File: src/rtl/updi_phy_arbiter.sv
// updi_phy_arbiter
// Shares a single updi_phy between two requesters (for example the UPDI
// programmer and a debug/monitor engine). The current owner's TX FIFO write
// port, RX FIFO read port and double-break handshake are routed to the PHY.
// Once an owner lets go, stale RX bytes are drained so the next owner starts
// with an empty RX FIFO.
//
// Optional feature: define UPDI_ARB_WATCHDOG_EN to build the inactivity
// watchdog. It forcibly releases an idle owner after WATCHDOG_CLKS clocks,
// pulses revoke[owner] and locks that requester out until it drops req.
// Without the macro, revoke is tied low and an owner keeps the PHY until it
// drops req.
//
// Ports:
//   clk, rst                 clock, asynchronous active-high reset
//   req[1:0]                 level-held ownership requests
//   gnt[1:0]                 one-hot-or-zero grant (registered)
//   revoke[1:0]              one-cycle watchdog release pulse
//   m_tx_* / m_rx_* / m_db_* per-requester FIFO and double-break ports
//   uart_tx_fifo_*, uart_rx_fifo_*, phy_error, double_break_*  PHY side
module updi_phy_arbiter #(
    parameter int WATCHDOG_CLKS = 50000000,
    parameter int FLUSH_MAX     = 16
) (
    input  logic        clk,
    input  logic        rst,
    input  logic [1:0]  req,
    output logic [1:0]  gnt,
    output logic [1:0]  revoke,
    input  logic [15:0] m_tx_data,
    input  logic [1:0]  m_tx_wr_en,
    output logic [1:0]  m_tx_full,
    output logic [7:0]  m_rx_data,
    input  logic [1:0]  m_rx_rd_en,
    output logic [1:0]  m_rx_empty,
    output logic [1:0]  m_rx_error,
    input  logic [1:0]  m_db_start,
    output logic [1:0]  m_db_busy,
    output logic [1:0]  m_db_done,
    output logic [7:0]  uart_tx_fifo_data_in,
    output logic        uart_tx_fifo_wr_en,
    input  logic        uart_tx_fifo_full,
    input  logic [7:0]  uart_rx_fifo_data_out,
    output logic        uart_rx_fifo_rd_en,
    input  logic        uart_rx_fifo_empty,
    input  logic        phy_error,
    output logic        double_break_start,
    input  logic        double_break_busy,
    input  logic        double_break_done
);

    typedef enum logic [1:0] {
        IDLE  = 2'd0,
        GRANT = 2'd1,
        FLUSH = 2'd2
    } state_t;

    localparam int FC_W = $clog2(FLUSH_MAX + 1);
    localparam logic [FC_W-1:0] FLUSH_LAST = FC_W'(FLUSH_MAX - 1);

    state_t          state_q;
    logic            owner_q;
    logic            lastOwner_q;
    logic [1:0]      gnt_q;
    logic [FC_W-1:0] flushCnt_q;

    logic [1:0]      eligible;
    logic            pick;
    logic            releaseNow;
    logic            revokeNow;

    // A double break in flight is never aborted, so release waits for busy to fall.
    assign releaseNow = (state_q == GRANT) && !req[owner_q] && !double_break_busy;

    // Round-robin on a tie: the requester that did not own the PHY last wins.
    assign pick = (eligible == 2'b11) ? ~lastOwner_q : eligible[1];

`ifdef UPDI_ARB_WATCHDOG_EN
    localparam int WD_W = $clog2(WATCHDOG_CLKS + 1);
    localparam logic [WD_W-1:0] WD_LAST = WD_W'(WATCHDOG_CLKS - 1);

    logic [WD_W-1:0] wdCnt_q;
    logic [WD_W-1:0] wdCnt_d;
    logic [1:0]      lock_q;
    logic [1:0]      revoke_q;
    logic            ownerActive;

    assign ownerActive = m_tx_wr_en[owner_q] | m_rx_rd_en[owner_q] |
                         m_db_start[owner_q] | double_break_busy;

    // A normal release in the same cycle as expiry wins; no revoke then.
    assign revokeNow = (state_q == GRANT) && !releaseNow && !ownerActive &&
                       (wdCnt_q == WD_LAST);

    // Idle counter: cleared outside GRANT and on any owner activity, saturating.
    always_comb begin
        wdCnt_d = wdCnt_q;
        if ((state_q != GRANT) || ownerActive) begin
            wdCnt_d = '0;
        end else if (wdCnt_q != '1) begin
            wdCnt_d = wdCnt_q + WD_W'(1);
        end
    end

    // A revoked requester stays locked out until it has dropped req once.
    always_ff @(posedge clk or posedge rst) begin
        if (rst) begin
            wdCnt_q  <= '0;
            lock_q   <= 2'b00;
            revoke_q <= 2'b00;
        end else begin
            wdCnt_q  <= wdCnt_d;
            lock_q   <= lock_q & req;
            revoke_q <= 2'b00;
            if (revokeNow) begin
                lock_q[owner_q]   <= 1'b1;
                revoke_q[owner_q] <= 1'b1;
            end
        end
    end

    assign eligible = req & ~lock_q;
    assign revoke   = revoke_q;
`else
    assign revokeNow = 1'b0;
    assign eligible  = req;
    // The parameter stays in the interface so both builds instantiate alike.
    assign revoke    = 2'b00 & {2{WATCHDOG_CLKS > 0}};
`endif

    // Ownership FSM; gnt is registered alongside the state.
    always_ff @(posedge clk or posedge rst) begin
        if (rst) begin
            state_q     <= IDLE;
            owner_q     <= 1'b0;
            lastOwner_q <= 1'b1;
            gnt_q       <= 2'b00;
            flushCnt_q  <= '0;
        end else begin
            case (state_q)
                IDLE: begin
                    flushCnt_q <= '0;
                    if (|eligible) begin
                        owner_q <= pick;
                        gnt_q   <= pick ? 2'b10 : 2'b01;
                        state_q <= GRANT;
                    end
                end
                GRANT: begin
                    if (releaseNow || revokeNow) begin
                        gnt_q       <= 2'b00;
                        lastOwner_q <= owner_q;
                        flushCnt_q  <= '0;
                        state_q     <= FLUSH;
                    end
                end
                FLUSH: begin
                    if (uart_rx_fifo_empty) begin
                        state_q <= IDLE;
                    end else begin
                        flushCnt_q <= flushCnt_q + FC_W'(1);
                        if (flushCnt_q == FLUSH_LAST) begin
                            state_q <= IDLE;
                        end
                    end
                end
                default: state_q <= IDLE;
            endcase
        end
    end

    assign gnt = gnt_q;

    // Routing: only the owner reaches the PHY; the non-owner sees full/empty
    // and no status. During FLUSH the arbiter itself drains the RX FIFO.
    always_comb begin
        uart_tx_fifo_data_in = 8'h00;
        uart_tx_fifo_wr_en   = 1'b0;
        uart_rx_fifo_rd_en   = 1'b0;
        double_break_start   = 1'b0;
        m_tx_full            = 2'b11;
        m_rx_empty           = 2'b11;
        m_rx_error           = 2'b00;
        m_db_busy            = 2'b00;
        m_db_done            = 2'b00;
        m_rx_data            = 8'h00;
        if (state_q == GRANT) begin
            uart_tx_fifo_data_in = owner_q ? m_tx_data[15:8] : m_tx_data[7:0];
            uart_tx_fifo_wr_en   = m_tx_wr_en[owner_q];
            uart_rx_fifo_rd_en   = m_rx_rd_en[owner_q];
            double_break_start   = m_db_start[owner_q];
            m_tx_full[owner_q]   = uart_tx_fifo_full;
            m_rx_empty[owner_q]  = uart_rx_fifo_empty;
            m_rx_error[owner_q]  = phy_error;
            m_db_busy[owner_q]   = double_break_busy;
            m_db_done[owner_q]   = double_break_done;
            m_rx_data            = uart_rx_fifo_data_out;
        end else if (state_q == FLUSH) begin
            uart_rx_fifo_rd_en = ~uart_rx_fifo_empty;
        end
    end

endmodule

File: config.mk
export PLATFORM = ihp-sg13g2
export DESIGN_NAME = updi_phy_arbiter
export DESIGN_NICKNAME = d
export VERILOG_FILES = /design/src/rtl/updi_phy_arbiter.sv
export SDC_FILE = /design/constraint.sdc
export NUM_CORES = 1
export LEC_CHECK = 0
export BUFFER_PORTS_ARGS = -buffer_cell sg13g2_buf_4
export CAP_MARGIN = 15
export CORE_AREA = 30 30 93 96
export DETAILED_ROUTE_END_ITERATION = 10
export DIE_AREA = 0 0 123 126
export PLACE_DENSITY = 0.79
export SETUP_SLACK_MARGIN = 0.02
export SLEW_MARGIN = 20
export SYNTH_ARGS = -nofsm -noshare
export SYNTH_HDL_FRONTEND = slang
export SYNTH_SLANG_ARGS = --single-unit
File: constraint.sdc
create_clock -name clk -period 1.2 [get_ports clk]
set_input_delay 0.12 -clock clk [delete_from_list [all_inputs] [get_ports clk]]
set_output_delay 0.12 -clock clk [all_outputs]
set_load 0.05 [all_outputs]
# Word-level counts from Yosys, hierarchy flattened
# Cells that the tools add are included.
dict set report classes {
  add_sub_neg 1
  magnitude_cmp 2
  eq_ne 8
  muxes 35
  n_bitwise 8
  reduce_logical 14
}
# operator n
set op_table {}
lappend op_table {{2-bit two-way mux} 12}
lappend op_table {{8-bit two-way mux} 3}
lappend op_table {{5-bit one-hot mux with 3 select lines} 1}
lappend op_table {{1-bit two-way mux} 14}
lappend op_table {{5-bit two-way mux} 2}
lappend op_table {{3-bit AND reduction} 3}
lappend op_table {{2-bit AND} 3}
lappend op_table {{2-bit inequality test (second input constant)} 3}
lappend op_table {{2-bit one-hot mux with 3 select lines} 1}
lappend op_table {{5-bit by 1-bit adder with 5-bit output (second input constant)} 1}
lappend op_table {{5-bit by 4-bit == test with 1-bit output (second input constant)} 1}
lappend op_table {{2-bit == test (second input constant)} 2}
lappend op_table {{2-bit bitwise OR} 2}
lappend op_table {{2-bit one-hot mux with 2 select lines} 1}
lappend op_table {{2-bit AND reduction} 2}
lappend op_table {{1-bit logical AND} 3}
lappend op_table {{3-bit inequality test (second input constant)} 1}
lappend op_table {{3-bit nonzero test} 1}
lappend op_table {{2-bit by 1-bit == test with 1-bit output (second input constant)} 1}
lappend op_table {{1-bit zero test} 2}
lappend op_table {{2-bit zero test} 1}
lappend op_table {{1-bit by 2-bit < comparator with 1-bit output (second input constant)} 1}
lappend op_table {{1-bit NOT} 2}
lappend op_table {{2-bit NOT} 1}
lappend op_table {{other kinds (4)} 4}
dict set report word_totals {
  regBits 11
  in_bits 39
  output_inout_bits 33
  word_cells 73
}

# Longest topological paths before layout
# Gate-level depths: netlist of run 1.
dict set report logic_depth {
  depth_word 7
  mapped_depth 5
  depth_no_buf 4
}

# Worst setup path after synthesis of run 1
# OpenSTA, ideal clock, no wires.
dict set report synth_path {
  kind {register to output}
  startpoint {register state_q[0]}
  endpoint {output port m_tx_full[1]}
  arrival_time_ns 0.890
  t_required_ns 1.080
  slack_ns 0.190
  stages_incl_launch_ff 6
  cell_sequence {dfrbpq_1 -> buf_2 -> inv_1 -> nor2_2 -> and2_1 -> nand2b_1}
}
dict set report synth_via {
  elab_chain_cells 2
}
# item line
set synth_lines {}
lappend synth_lines {{start: declaration} 61} ;# state_t state_q;
lappend synth_lines {{start signal: assignment} 134} ;# state_q <= IDLE;
lappend synth_lines {{start signal: assignment} 146} ;# state_q <= GRANT;
lappend synth_lines {{start signal: assignment} 154} ;# state_q <= FLUSH;
lappend synth_lines {{2-bit by 1-bit == test with 1-bit output} 187} ;# if (state_q == GRANT) begin
lappend synth_lines {{2-bit two-way mux} 187}
lappend synth_lines {{end: declaration} 32} ;# output logic [1:0] m_tx_full,
# Every way passes these cells.

# Final worst setup path of run 1
dict set report layout_path {
  startpoint {register owner_q}
  endpoint {output port uart_tx_fifo_data_in[2]}
}
dict set report layout_via {
  elab_chain_cells 2
}
# item line
set layout_lines {}
lappend layout_lines {{start: declaration} 62} ;# logic owner_q;
lappend layout_lines {{start signal: assignment} 144} ;# owner_q <= pick;
lappend layout_lines {{8-bit two-way mux} 188} ;# uart_tx_fifo_data_in = owner_q ? m_tx_data[15:8] : m_tx_data[7:0];
lappend layout_lines {{8-bit two-way mux} 187}
lappend layout_lines {{end: declaration} 40} ;# output logic [7:0] uart_tx_fifo_data_in,
# Every way passes these cells.

==> results of run 1 <==
[worst max-delay path, delay by kind of cell, from the launching register on]
kind | cells | cell delay, ns
AOI/OAI and AO/OA | 1 | 0.10
buffers and inverters | 3 | 0.41
DFF | 1 | 0.23
and+or+nand+nor | 1 | 0.09
[power breakdown]
| group | switching [uW] | internal (uW) | total [uW] |
|---|---|---|---|
| clock network | 75.5 | 52.5 | 128 |
| logic | 1200 | 774 | 1980 |
| registers | 75.5 | 634 | 710 |
[state kept, by name, summed over array words and instances (netlist names)]
name / flops
flushCnt_q: 5
gnt: 2
owner_q: 1
lastOwner_q: 1
state_q: 2
[per-stage QoR]
stage               setup slack (ns)  total power (uW)  utilization (%)
CTS                          0.02180              2798            66.33
detailed placement            0.1796              2660            65.38
global placement              0.2198              2615            65.38
floorplan                     0.1897              1952                -
global route                 0.01415              2957            66.88
finish                       0.09674              2816            66.88
[area by class of cell]
class / count / area, um^2 / area share [%]
Inverter: 5 / 29.03 / 1.083
Tie cell: 2 / 14.52 / 0.5413
Multi-Input combinational cell: 106 / 983.4 / 36.67
Timing Repair Buffer: 77 / 1080 / 40.26
Clock buffer: 3 / 27.22 / 1.015
Sequential cell: 11 / 542.5 / 20.23
Clock inverter: 1 / 5.443 / 0.2030
[layout by cell type (no fill, tap or decap)]
| cell type | count |
|---|---|
| o21ai_1 | 8 |
| nand3b_1 | 2 |
| mux2_1 | 3 |
| nor3_1 | 10 |
| nor2b_1 | 2 |
| buf_1 | 2 |
| buf_2 | 9 |
| nor2_1 | 4 |
| dfrbpq_2 | 2 |
| a21oi_1 | 10 |
| a21o_1 | 7 |
| dfrbpq_1 | 9 |
| nand2b_1 | 15 |
| and2_1 | 14 |
| or2_1 | 2 |
| buf_8 | 1 |
| nand3_1 | 2 |
| nor4_1 | 2 |
| nand2_1 | 22 |
| nor2_2 | 1 |
| and2_2 | 1 |
| buf_4 | 68 |
| tielo | 2 |
| inv_2 | 1 |
| inv_1 | 5 |
| nand4_1 | 1 |
[timing repair]
action / in CTS / in global routing
resized for setup: 3 / 8
pin swaps: 0 / 0
setup endpoints to repair: 20 / 20
[cells by family (layout without fill, tap and decap cells)]
family,count (synthesis),in the layout,share of synthesized area (%)
flip-flops,11,11,33.04
AND/OR/NAND/NOR,78,78,41.38
AO/OA/AOI/OAI,25,25,15.46
other,1,2,0.4449
buffers and inverters,13,86,6.340
multiplexers,3,3,3.337
[layer usage]
metal,vias to the layer above,GRT usage (%),wire length (um)
Metal2,488,11.89,2974
Metal4,0,0,39
Metal5,-,0,0
Metal1,588,-,-
Metal3,16,8.059,2582
[worst max-delay path by stage]
stage                     startpoint                      end  slack (ns)  cells after the start
after floorplan           state_q[0]             m_tx_full[1]        0.19                      5
after global placement       owner_q            flushCnt_q[0]        0.22                      4
after detailed placement  state_q[0]             m_rx_data[3]        0.18                      5
after CTS                 state_q[1]             m_rx_data[3]        0.02                      5
after global routing         owner_q  uart_tx_fifo_data_in[2]        0.01                      5
final                        owner_q  uart_tx_fifo_data_in[2]         0.1                      5
==> results by group, run 1 <==
Cells and area
  – Design area: 0.002682 mm^2
  – Filler cells: ~220
  – Final #Nets: 245
  – Area Growth Syn to Fin: 64.40%
  – Cell Count, Final, Fillers Out: 205
  – Number of antenna diodes: 0
  – Share of cells above drive strength 1: approximately 40%

Floorplan
  – Starting Density: between 40 and 50%
  – Die footprint: 0.01550 mm^2
  – Die Span Y: about 130 um
  – Row count: 17
  – Die Width: about 120 um
  – Num ports: 72
  – N_taps: 0
  – Total core area: 0.004010 mm^2

CTS
  – Clk root buf: buf_2
  – Clock Latency Late Sink: 0.16 ns
  – Worst-path clk slew: 0.07 ns
  – CTS H-Tree Depth: 1
  – Clk buf depth: 2
  – # Post-CTS Setup Buffers: 0
  – TritonCTS clock tree: done
  – Clock sink count: 11
  – CTS Buf Count: 3
  – CTS Hold Buffers Added: 0

Setup path
  – R2r startpoint: owner_q
  – Worst path slowest cell: dfrbpq_1
  – Worst r2r dst: flushCnt_q[4]
  – Setup CP Type: reg2out
  – CP Max Fanout: 8
  – Slowest stage delay, CP: roughly 0.23 ns
  – Reg2Reg Depth: 4
  – CP cell instances: buf_2, buf_2, nand2b_1, a21oi_1, buf_4
  – Worst EP required: 1.08 ns
  – Arrival @ worst endpoint: 0.98 ns
  – Startpoint Class: flop
  – Worst reg2reg setup slack: 0.19 ns
  – Most used cell along the critical path: buf_2
  – Crit end category: primary output

Synthesis
  – Top-area cell type share of the netlist area: 33.04%
  – Synth area leader: dfrbpq_1
  – Post-synth top cells: 22 x nand2_1, 15 x and2_1, 15 x nand2b_1
  – Avg Inst Size Synth: around 12 um^2
  – Synth Warn #: 1
  – Main area contributors after synthesis: dfrbpq_1 33%, nand2_1 9.8%, and2_1 8.3%
  – Number of synthesized register bits: 11
  – Synth cell types: 22
  – Mapped Cells: roughly 130
  – Seq/Total Area, Yosys: 33.04%
  – Most frequent cell after synthesis: nand2_1
  – Top FF cell, synth: dfrbpq_1
  – Synth Cell Area: 0.001631 mm^2

Job
  – Max Cap Viol: 0

Global routing
  – Total gr overflow: 0
  – GRT Total Usage: 4.871%
  – Wire length of the first global-routing pass: 8128 um
  – Antenna violations before repair: 0
  – Vias in the first global route: 1094
  – Pin count of the biggest net entering global routing: 9

STA
  – Max-fanout violation count: 0
  – Slew headroom: 89.56%
  – Setup TNS: 0 ns
  – Fmax: ~910 MHz
  – RSZ-0062 raised after global routing: true
  – Tcrit/Tclk final: 91.94%
  – Tightest Pin Transition: 0.2618 ns
  – Final Hold Fails: 0
  – Fin Hold WS: 0.1727 ns
  – Final Max Tran Viols: 0
  – Setup Skew: between 0.006 and 0.007 ns
  – Final min period: 1.103 ns
  – Setup-failing EPs final: 0

Worst hold path
  – Hold path cells: 3
  – Worst Hold Launch: uart_rx_fifo_empty
  – Hold Path Class: in2reg
  – Hold Path End: flushCnt_q[0]

Placed design
  – Placed cell area: between 0.002 and 0.003 mm^2
  – Placed Cells: 201
  – Port bufs: 69
  – GPL Wtd Cong: 0.6184
  – Dpl hpwl: between 5000 and 6000 um

Detailed routing
  – Residual DRC count: 0
  – Detailed Routing Iterations Pass 1: 4
  – Initial DRC count: 46
  – Antenna Violating Nets Remaining: 0
  – Via density: around 5.3
  – WL per Instance: around 27 um
  – Final WL: 5595 um
  – DR vias: around 1100

Power and ir drop
  – Pleak: between 0.1 and 0.15 uW
  – Power Density: 1050 mW/mm^2
  – Peak supply drop: 12.87 mV

Status
  – Outcome: finished clean
(Power assumes the default switching activity.)
==> run 2, diff against run 1 <==
clock period = 1.1 ns   (was 1.2 ns; I/O delays follow)
==> results by group, run 2 (same netlist as run 1, synthesis figures left out) <==
Setup path
  – CP Max Fanout: 5 (was 8)
  – Worst path slowest cell: o21ai_1 (was dfrbpq_1)
  – Setup CP Type: reg2reg (was reg2out)
  – Arrival @ worst endpoint: 1.10 ns (was 0.98 ns)
  – Slowest stage delay, CP: 0.24 ns (was 0.23 ns)
  – Worst EP required: 1.16 ns (was 1.08 ns)
  – Startpoint Class: flop (unchanged)
  – Crit end category: flop (was primary output)
  – CP cell instances: buf_1, mux2_1, o21ai_1, nand2_1, a21o_1 (was buf_2, buf_2, nand2b_1, a21oi_1, buf_4)

Floorplan
  – Row count: 17 (unchanged)
  – Starting Density: 40.68% (unchanged)
  – Num ports: 72 (unchanged)
  – Total core area: 0.004010 mm^2 (unchanged)
  – Die footprint: 0.01550 mm^2 (unchanged)
  – N_taps: 0 (unchanged)
  – Die Width: 123 um (unchanged)
  – Die Span Y: 126 um (unchanged)

Cells and area
  – Share of cells above drive strength 1: 42.66% (was 40.49%)
  – Number of antenna diodes: 0 (unchanged)
  – Largest register FFs: 5 (unchanged)
  – Final #Nets: 258 (was 245)
  – Most common cell after layout, fill and taps aside: buf_4 (unchanged)
  – Area Growth Syn to Fin: 78.87% (was 64.40%)
  – Reg with most FFs: flushCnt_q (unchanged)
  – Most frequent cells in the layout: 62 x buf_4, 21 x nand2_1, 15 x nand2b_1 (was 68 x buf_4, 22 x nand2_1, 15 x nand2b_1)
  – Design area: 0.002918 mm^2 (was 0.002682 mm^2)

Global routing
  – GRT Total Usage: 4.839% (was 4.871%)
  – Pin count of the biggest net entering global routing: 9 (unchanged)
  – Total gr overflow: 0 (unchanged)
  – Wire length of the first global-routing pass: 8092 um (was 8128 um)
  – Antenna violations before repair: 0 (unchanged)
  – Vias in the first global route: 1069 (was 1094)

STA
  – RSZ-0062 raised after global routing: true (unchanged)
  – Fmax: 961.3 MHz
  – Tightest Pin Transition: 0.2620 ns (was 0.2618 ns)
  – Max-fanout violation count: 0 (unchanged)
  – Final min period: 1.040 ns
  – Final Max Tran Viols: 0 (unchanged)
  – Tcrit/Tclk final: 94.56%
  – Setup TNS: 0 ns (unchanged)
  – Fin Hold WS: 0.1660 ns (was 0.1727 ns)
  – Final Hold Fails: 0 (unchanged)
  – Slew headroom: 89.55% (was 89.56%)
  – Setup-failing EPs final: 0 (unchanged)
  – Setup Skew: 0.001871 ns (was 0.006904 ns)

Placed design
  – Port bufs: 69 (unchanged)
  – Placed cell area: 0.002644 mm^2 (was 0.002622 mm^2)
  – Dpl hpwl: 5150 um (was 5149 um)
  – GPL Wtd Cong: 0.5975 (was 0.6184)

Status
  – Outcome: finished clean (unchanged)

Power and ir drop
  – Peak supply drop: 9.574 mV (was 12.87 mV)
  – Total Power: 3424 uW (was 2816 uW)
  – Power Density: 1174 mW/mm^2 (was 1050 mW/mm^2)
  – Pleak: 0.1005 uW (was 0.1045 uW)

Detailed routing
  – Antenna Violating Nets Remaining: 0 (unchanged)
  – Via density: 5.413 (was 5.327)
  – Residual DRC count: 0 (unchanged)
  – Final WL: 5918 um (was 5595 um)
  – Initial DRC count: 41 (was 46)
  – Routed Metal3 length: 2491 um (was 2582 um)
  – Detailed Routing Iterations Pass 1: 4 (unchanged)
  – DR vias: 1180 (was 1092)
  – Metal2 wire length: 3328 um (was 2974 um)
  – WL per Instance: 27.15 um (was 27.29 um)
  – WL Metal4: 97 um (was 39 um)

CTS
  – Clk buf depth: 2 (unchanged)
  – Clk root buf: buf_2 (unchanged)
  – CTS Hold Buffers Added: 0 (unchanged)
  – Worst-path clk slew: 0.06 ns (was 0.07 ns)
  – CTS H-Tree Depth: 1 (unchanged)
  – CTS Buf Count: 3 (unchanged)
  – Clock sink count: 11 (unchanged)
  – TritonCTS clock tree: done (unchanged)
  – Clock Latency Late Sink: 0.16 ns (about the same)

Job
  – Max Cap Viol: 0 (unchanged)

Worst hold path
  – Hold Path Class: in2reg (unchanged)
==> run 2: final cells by class <==
cell class	instances	area, um^2
timing repair buffer	90	1274
fill	181	1092
multi-input combinational	106	1023
sequential	11	544.3
inverter	5	29.03
clock buffer	3	27.22
tie	2	14.52
clock inverter	1	5.443
==> run 2: worst max-delay path: cells and delay by family, from the launching register on <==
family | cells | cell delay [ns]
compound gates | 2 | 0.37
flops | 1 | 0.21
mux | 1 | 0.18
simple gates | 1 | 0.10
buf+inv | 1 | 0.07
==> run 2: repair_timing <==
item / CTS / global route
endpoints found under the setup margin: 26 / 28
setup buffers: 0 / 10
pin swaps: 0 / 4
resized for setup: 8 / 24
gates cloned: 0 / 0
==> run 2: final timing paths <==
path                                     from       endpoint  slack [ns]  cells after the start
setup reg to reg                      owner_q  flushCnt_q[3]        0.06                      5
hold / removal             uart_rx_fifo_empty  flushCnt_q[0]        0.17                      3
setup / recovery                      owner_q  flushCnt_q[3]        0.06                      5
max in group asynchronous                 rst  flushCnt_q[0]        0.63                      3
min in group asynchronous                 rst        owner_q        0.20                      2
hold reg to reg                        gnt[1]         gnt[1]        0.33                      1
==> run 2: power by group <==
part	total, uW	switching (uW)	internal, uW
registers	756	60.9	695
clock network	138	81.2	57.2
logic	2530	1430	1100
total	3420	1580	1850
==> run 2: through the flow <==
| step | utilization (%) | setup slack [ns] | cells |
|---|---|---|---|
| floorplan | - | 0.09966 | 132 |
| global placement | 65.93 | 0.1450 | 204 |
| detailed placement | 65.93 | 0.1083 | 204 |
| CTS | 67.29 | 0.01825 | 208 |
| global route | 72.76 | 0.007448 | 218 |
| finish | 72.76 | 0.05979 | 218 |
==> run 2: routing by layer <==
metal	up-vias	share of wire (%)	global-route usage [%]
Metal5	-	0	0
Metal4	0	1.6	0
Metal3	29	42	7.654
Metal2	540	56	12.28
Metal1	611	-	-
==> run 3, diff against run 2 <==
BUFFER_PORTS_ARGS = -buffer_cell sg13g2_buf_2   (was -buffer_cell sg13g2_buf_4)
CTS_CLUSTER_DIAMETER = 40   (was not set)
==> results by group, run 3 (same netlist as run 1, synthesis figures left out) <==
Setup path
  – R2r startpoint: owner_q (unchanged)
  – Most used cell along the critical path: buf_4
  – Setup crit start: owner_q (unchanged)
  – Setup CP Type: reg2out (was reg2reg)
  – Crit end category: primary output (was flop)
  – CP cell instances: buf_4, buf_2, nand2b_1, a21oi_1, buf_4 (was buf_1, mux2_1, o21ai_1, nand2_1, a21o_1)
  – Startpoint Class: flop (unchanged)
  – CP Max Fanout: 8 (was 5)
  – Slowest stage delay, CP: 0.20 ns (was 0.24 ns)
  – Worst EP required: 0.99 ns (was 1.16 ns)
  – Worst path slowest cell: dfrbpq_1 (was o21ai_1)
  – Arrival @ worst endpoint: 0.92 ns (was 1.10 ns)

Cells and area
  – Most common cell after layout, fill and taps aside: buf_2 (was buf_4)
  – Number of antenna diodes: 0 (unchanged)
  – Reg with most FFs: flushCnt_q (unchanged)
  – Largest register FFs: 5 (unchanged)
  – Area Growth Syn to Fin: 57.95% (was 78.87%)
  – Filler cells: 216 (was 181)
  – Design area: 0.002576 mm^2 (was 0.002918 mm^2)
  – Multi-input logic area: 0.001009 mm^2 (was 0.001023 mm^2)
  – Reg area: 540.7 um^2 (was 544.3 um^2)
  – Most frequent cells in the layout: 53 x buf_2, 22 x nand2_1, 19 x buf_4 (was 62 x buf_4, 21 x nand2_1, 15 x nand2b_1)
  – Share of cells above drive strength 1: 42.58% (was 42.66%)
  – Final #Nets: 249 (was 258)
  – Final core utilization: 64.25% (was 72.76%)

CTS
  – Worst-path clk slew: 0.06 ns (about the same)
  – Clk buf depth: 2 (unchanged)
  – Clk root buf: buf_2 (unchanged)
  – TritonCTS clock tree: done (unchanged)
  – CTS H-Tree Depth: 1 (unchanged)
  – CTS Buf Count: 3 (unchanged)
  – Clock Latency Late Sink: 0.17 ns (was 0.16 ns)
  – Clock sink count: 11 (unchanged)

Placed design
  – Placed cell area: 0.002261 mm^2 (was 0.002644 mm^2)
  – Port bufs: 69 (unchanged)
  – Dpl hpwl: 4994 um (was 5150 um)
  – GPL Wtd Cong: 0.6139 (was 0.5975)

Status
  – Outcome: finished clean (unchanged)

STA
  – Setup Skew: 0.002164 ns (was 0.001871 ns)
  – Fmax: 967.8 MHz (was 961.3 MHz)
  – Tcrit/Tclk final: 93.93% (was 94.56%)
  – Tightest Pin Transition: 0.2710 ns (was 0.2620 ns)
  – Fin Hold WS: 0.1763 ns (was 0.1660 ns)
  – Final Hold Fails: 0 (unchanged)
  – RSZ-0062 raised after global routing: true (unchanged)
  – Setup-failing EPs final: 0 (unchanged)
  – Final min period: 1.033 ns (was 1.040 ns)
  – Slew headroom: 89.19% (was 89.55%)
  – Setup TNS: 0 ns (unchanged)
  – Final Max Tran Viols: 0 (unchanged)
  – Max-fanout violation count: 0 (unchanged)

Global routing
  – Antenna violations before repair: 0 (unchanged)
  – Metal4 Use GR: 0% (unchanged)
  – Global routing usage on Metal2: 12.82% (was 12.28%)
  – GRT Total Usage: 4.819% (was 4.839%)
  – Total gr overflow: 0 (unchanged)
  – Vias in the first global route: 1084 (was 1069)
  – Wire length of the first global-routing pass: 8013 um (was 8092 um)
  – Pin count of the biggest net entering global routing: 9 (unchanged)
  – Metal3 Use GR: 7.181% (was 7.654%)
  – Global-route layer with the greatest usage: Metal2 (unchanged)

Detailed routing
  – WL per Instance: 27.25 um (was 27.15 um)
  – Metal2 wire length: 3106 um (was 3328 um)
  – Residual DRC count: 0 (unchanged)
  – WL Metal4: 93 um (was 97 um)
  – Final WL: 5695 um (was 5918 um)
  – Routed Metal3 length: 2496 um (was 2491 um)
  – DR vias: 1139 (was 1180)
  – Via density: 5.450 (was 5.413)
  – Initial DRC count: 39 (was 41)
  – Detailed Routing Iterations Pass 1: 4 (unchanged)
  – Antenna Violating Nets Remaining: 0 (unchanged)

Floorplan
  – Die Span Y: 126 um (unchanged)
  – Num ports: 72 (unchanged)
  – Die Width: 123 um (unchanged)
  – Total core area: 0.004010 mm^2 (unchanged)
  – Die footprint: 0.01550 mm^2 (unchanged)
  – N_taps: 0 (unchanged)
  – Starting Density: 40.68% (unchanged)
  – Row count: 17 (unchanged)

Job
  – Max Cap Viol: 0 (unchanged)

Worst hold path
  – Hold Path Class: in2reg (unchanged)
  – Worst Hold Launch: uart_rx_fifo_empty (unchanged)

Power and ir drop
  – Power Density: 1258 mW/mm^2 (was 1174 mW/mm^2)
  – Peak supply drop: 9.737 mV (was 9.574 mV)
  – Pleak: 0.1098 uW (was 0.1005 uW)
==> run 3: cell types whose count changed in the layout (fill, tap and decap cells not counted), moves of 2 or more <==
cell / delta
buf_2: +46
buf_4: -43
buf_1: -10
a21oi_1: +3
a21oi_2: -3
buf_8: -2
dfrbpq_1: +2
dfrbpq_2: -2
==> run 3: worst paths after layout <==
kind | to | cells after the start | slack (ns)
setup / recovery | uart_tx_fifo_data_in[1] | 5 | 0.07
hold / removal | flushCnt_q[0] | 3 | 0.18
setup reg to reg | flushCnt_q[4] | 4 | 0.12
hold reg to reg | gnt[1] | 1 | 0.33
max in group asynchronous | state_q[0] | 3 | 0.61
min in group asynchronous | gnt[1] | 2 | 0.20
==> run 3: metal layers <==
metal,vias to the layer above,share of wire (%)
Metal4,0,1.6
Metal2,517,55
Metal1,597,-
Metal3,25,44
Metal5,-,0
==> run 3: stage by stage <==
step	std cells	setup slack (ns)	power, uW
final	209	0.06674	3242
after detailed placement	203	0.07876	2670
after global routing	209	0.004908	3404
after CTS	207	0.009440	2902
after floorplan	132	0.09966	2130
after global placement	203	0.1354	2621
==> run 3: cell type report <==
type / count / area share, %
multi-input combinational: 106 / 39.15
inverter: 5 / 1.268
sequential: 11 / 20.99
timing repair buffer: 81 / 36.76
clock inverter: 1 / 0.2113
tie: 2 / 0.5634
clock buffer: 3 / 1.056
==> run 3: repair_timing <==
item,CTS,global route
endpoints found under the setup margin,27,27
hold buffers,0,0
setup buffers,0,2
pin swaps,0,2
gates resized for setup,15,36
==> run 3: power by group <==
group          total, uW  switching, uW  internal [uW]
clock                140           82.9           57.2
sequential           755           65.2            689
combinational       2350           1390            956
==> run 3: critical path: cells and delay by family (launching register included) <==
| family | cells | cell delay, ns |
|---|---|---|
| and+or+nand+nor | 1 | 0.10 |
| DFF | 1 | 0.20 |
| AOI/OAI and AO/OA | 1 | 0.11 |
| buffers and inverters | 3 | 0.35 |
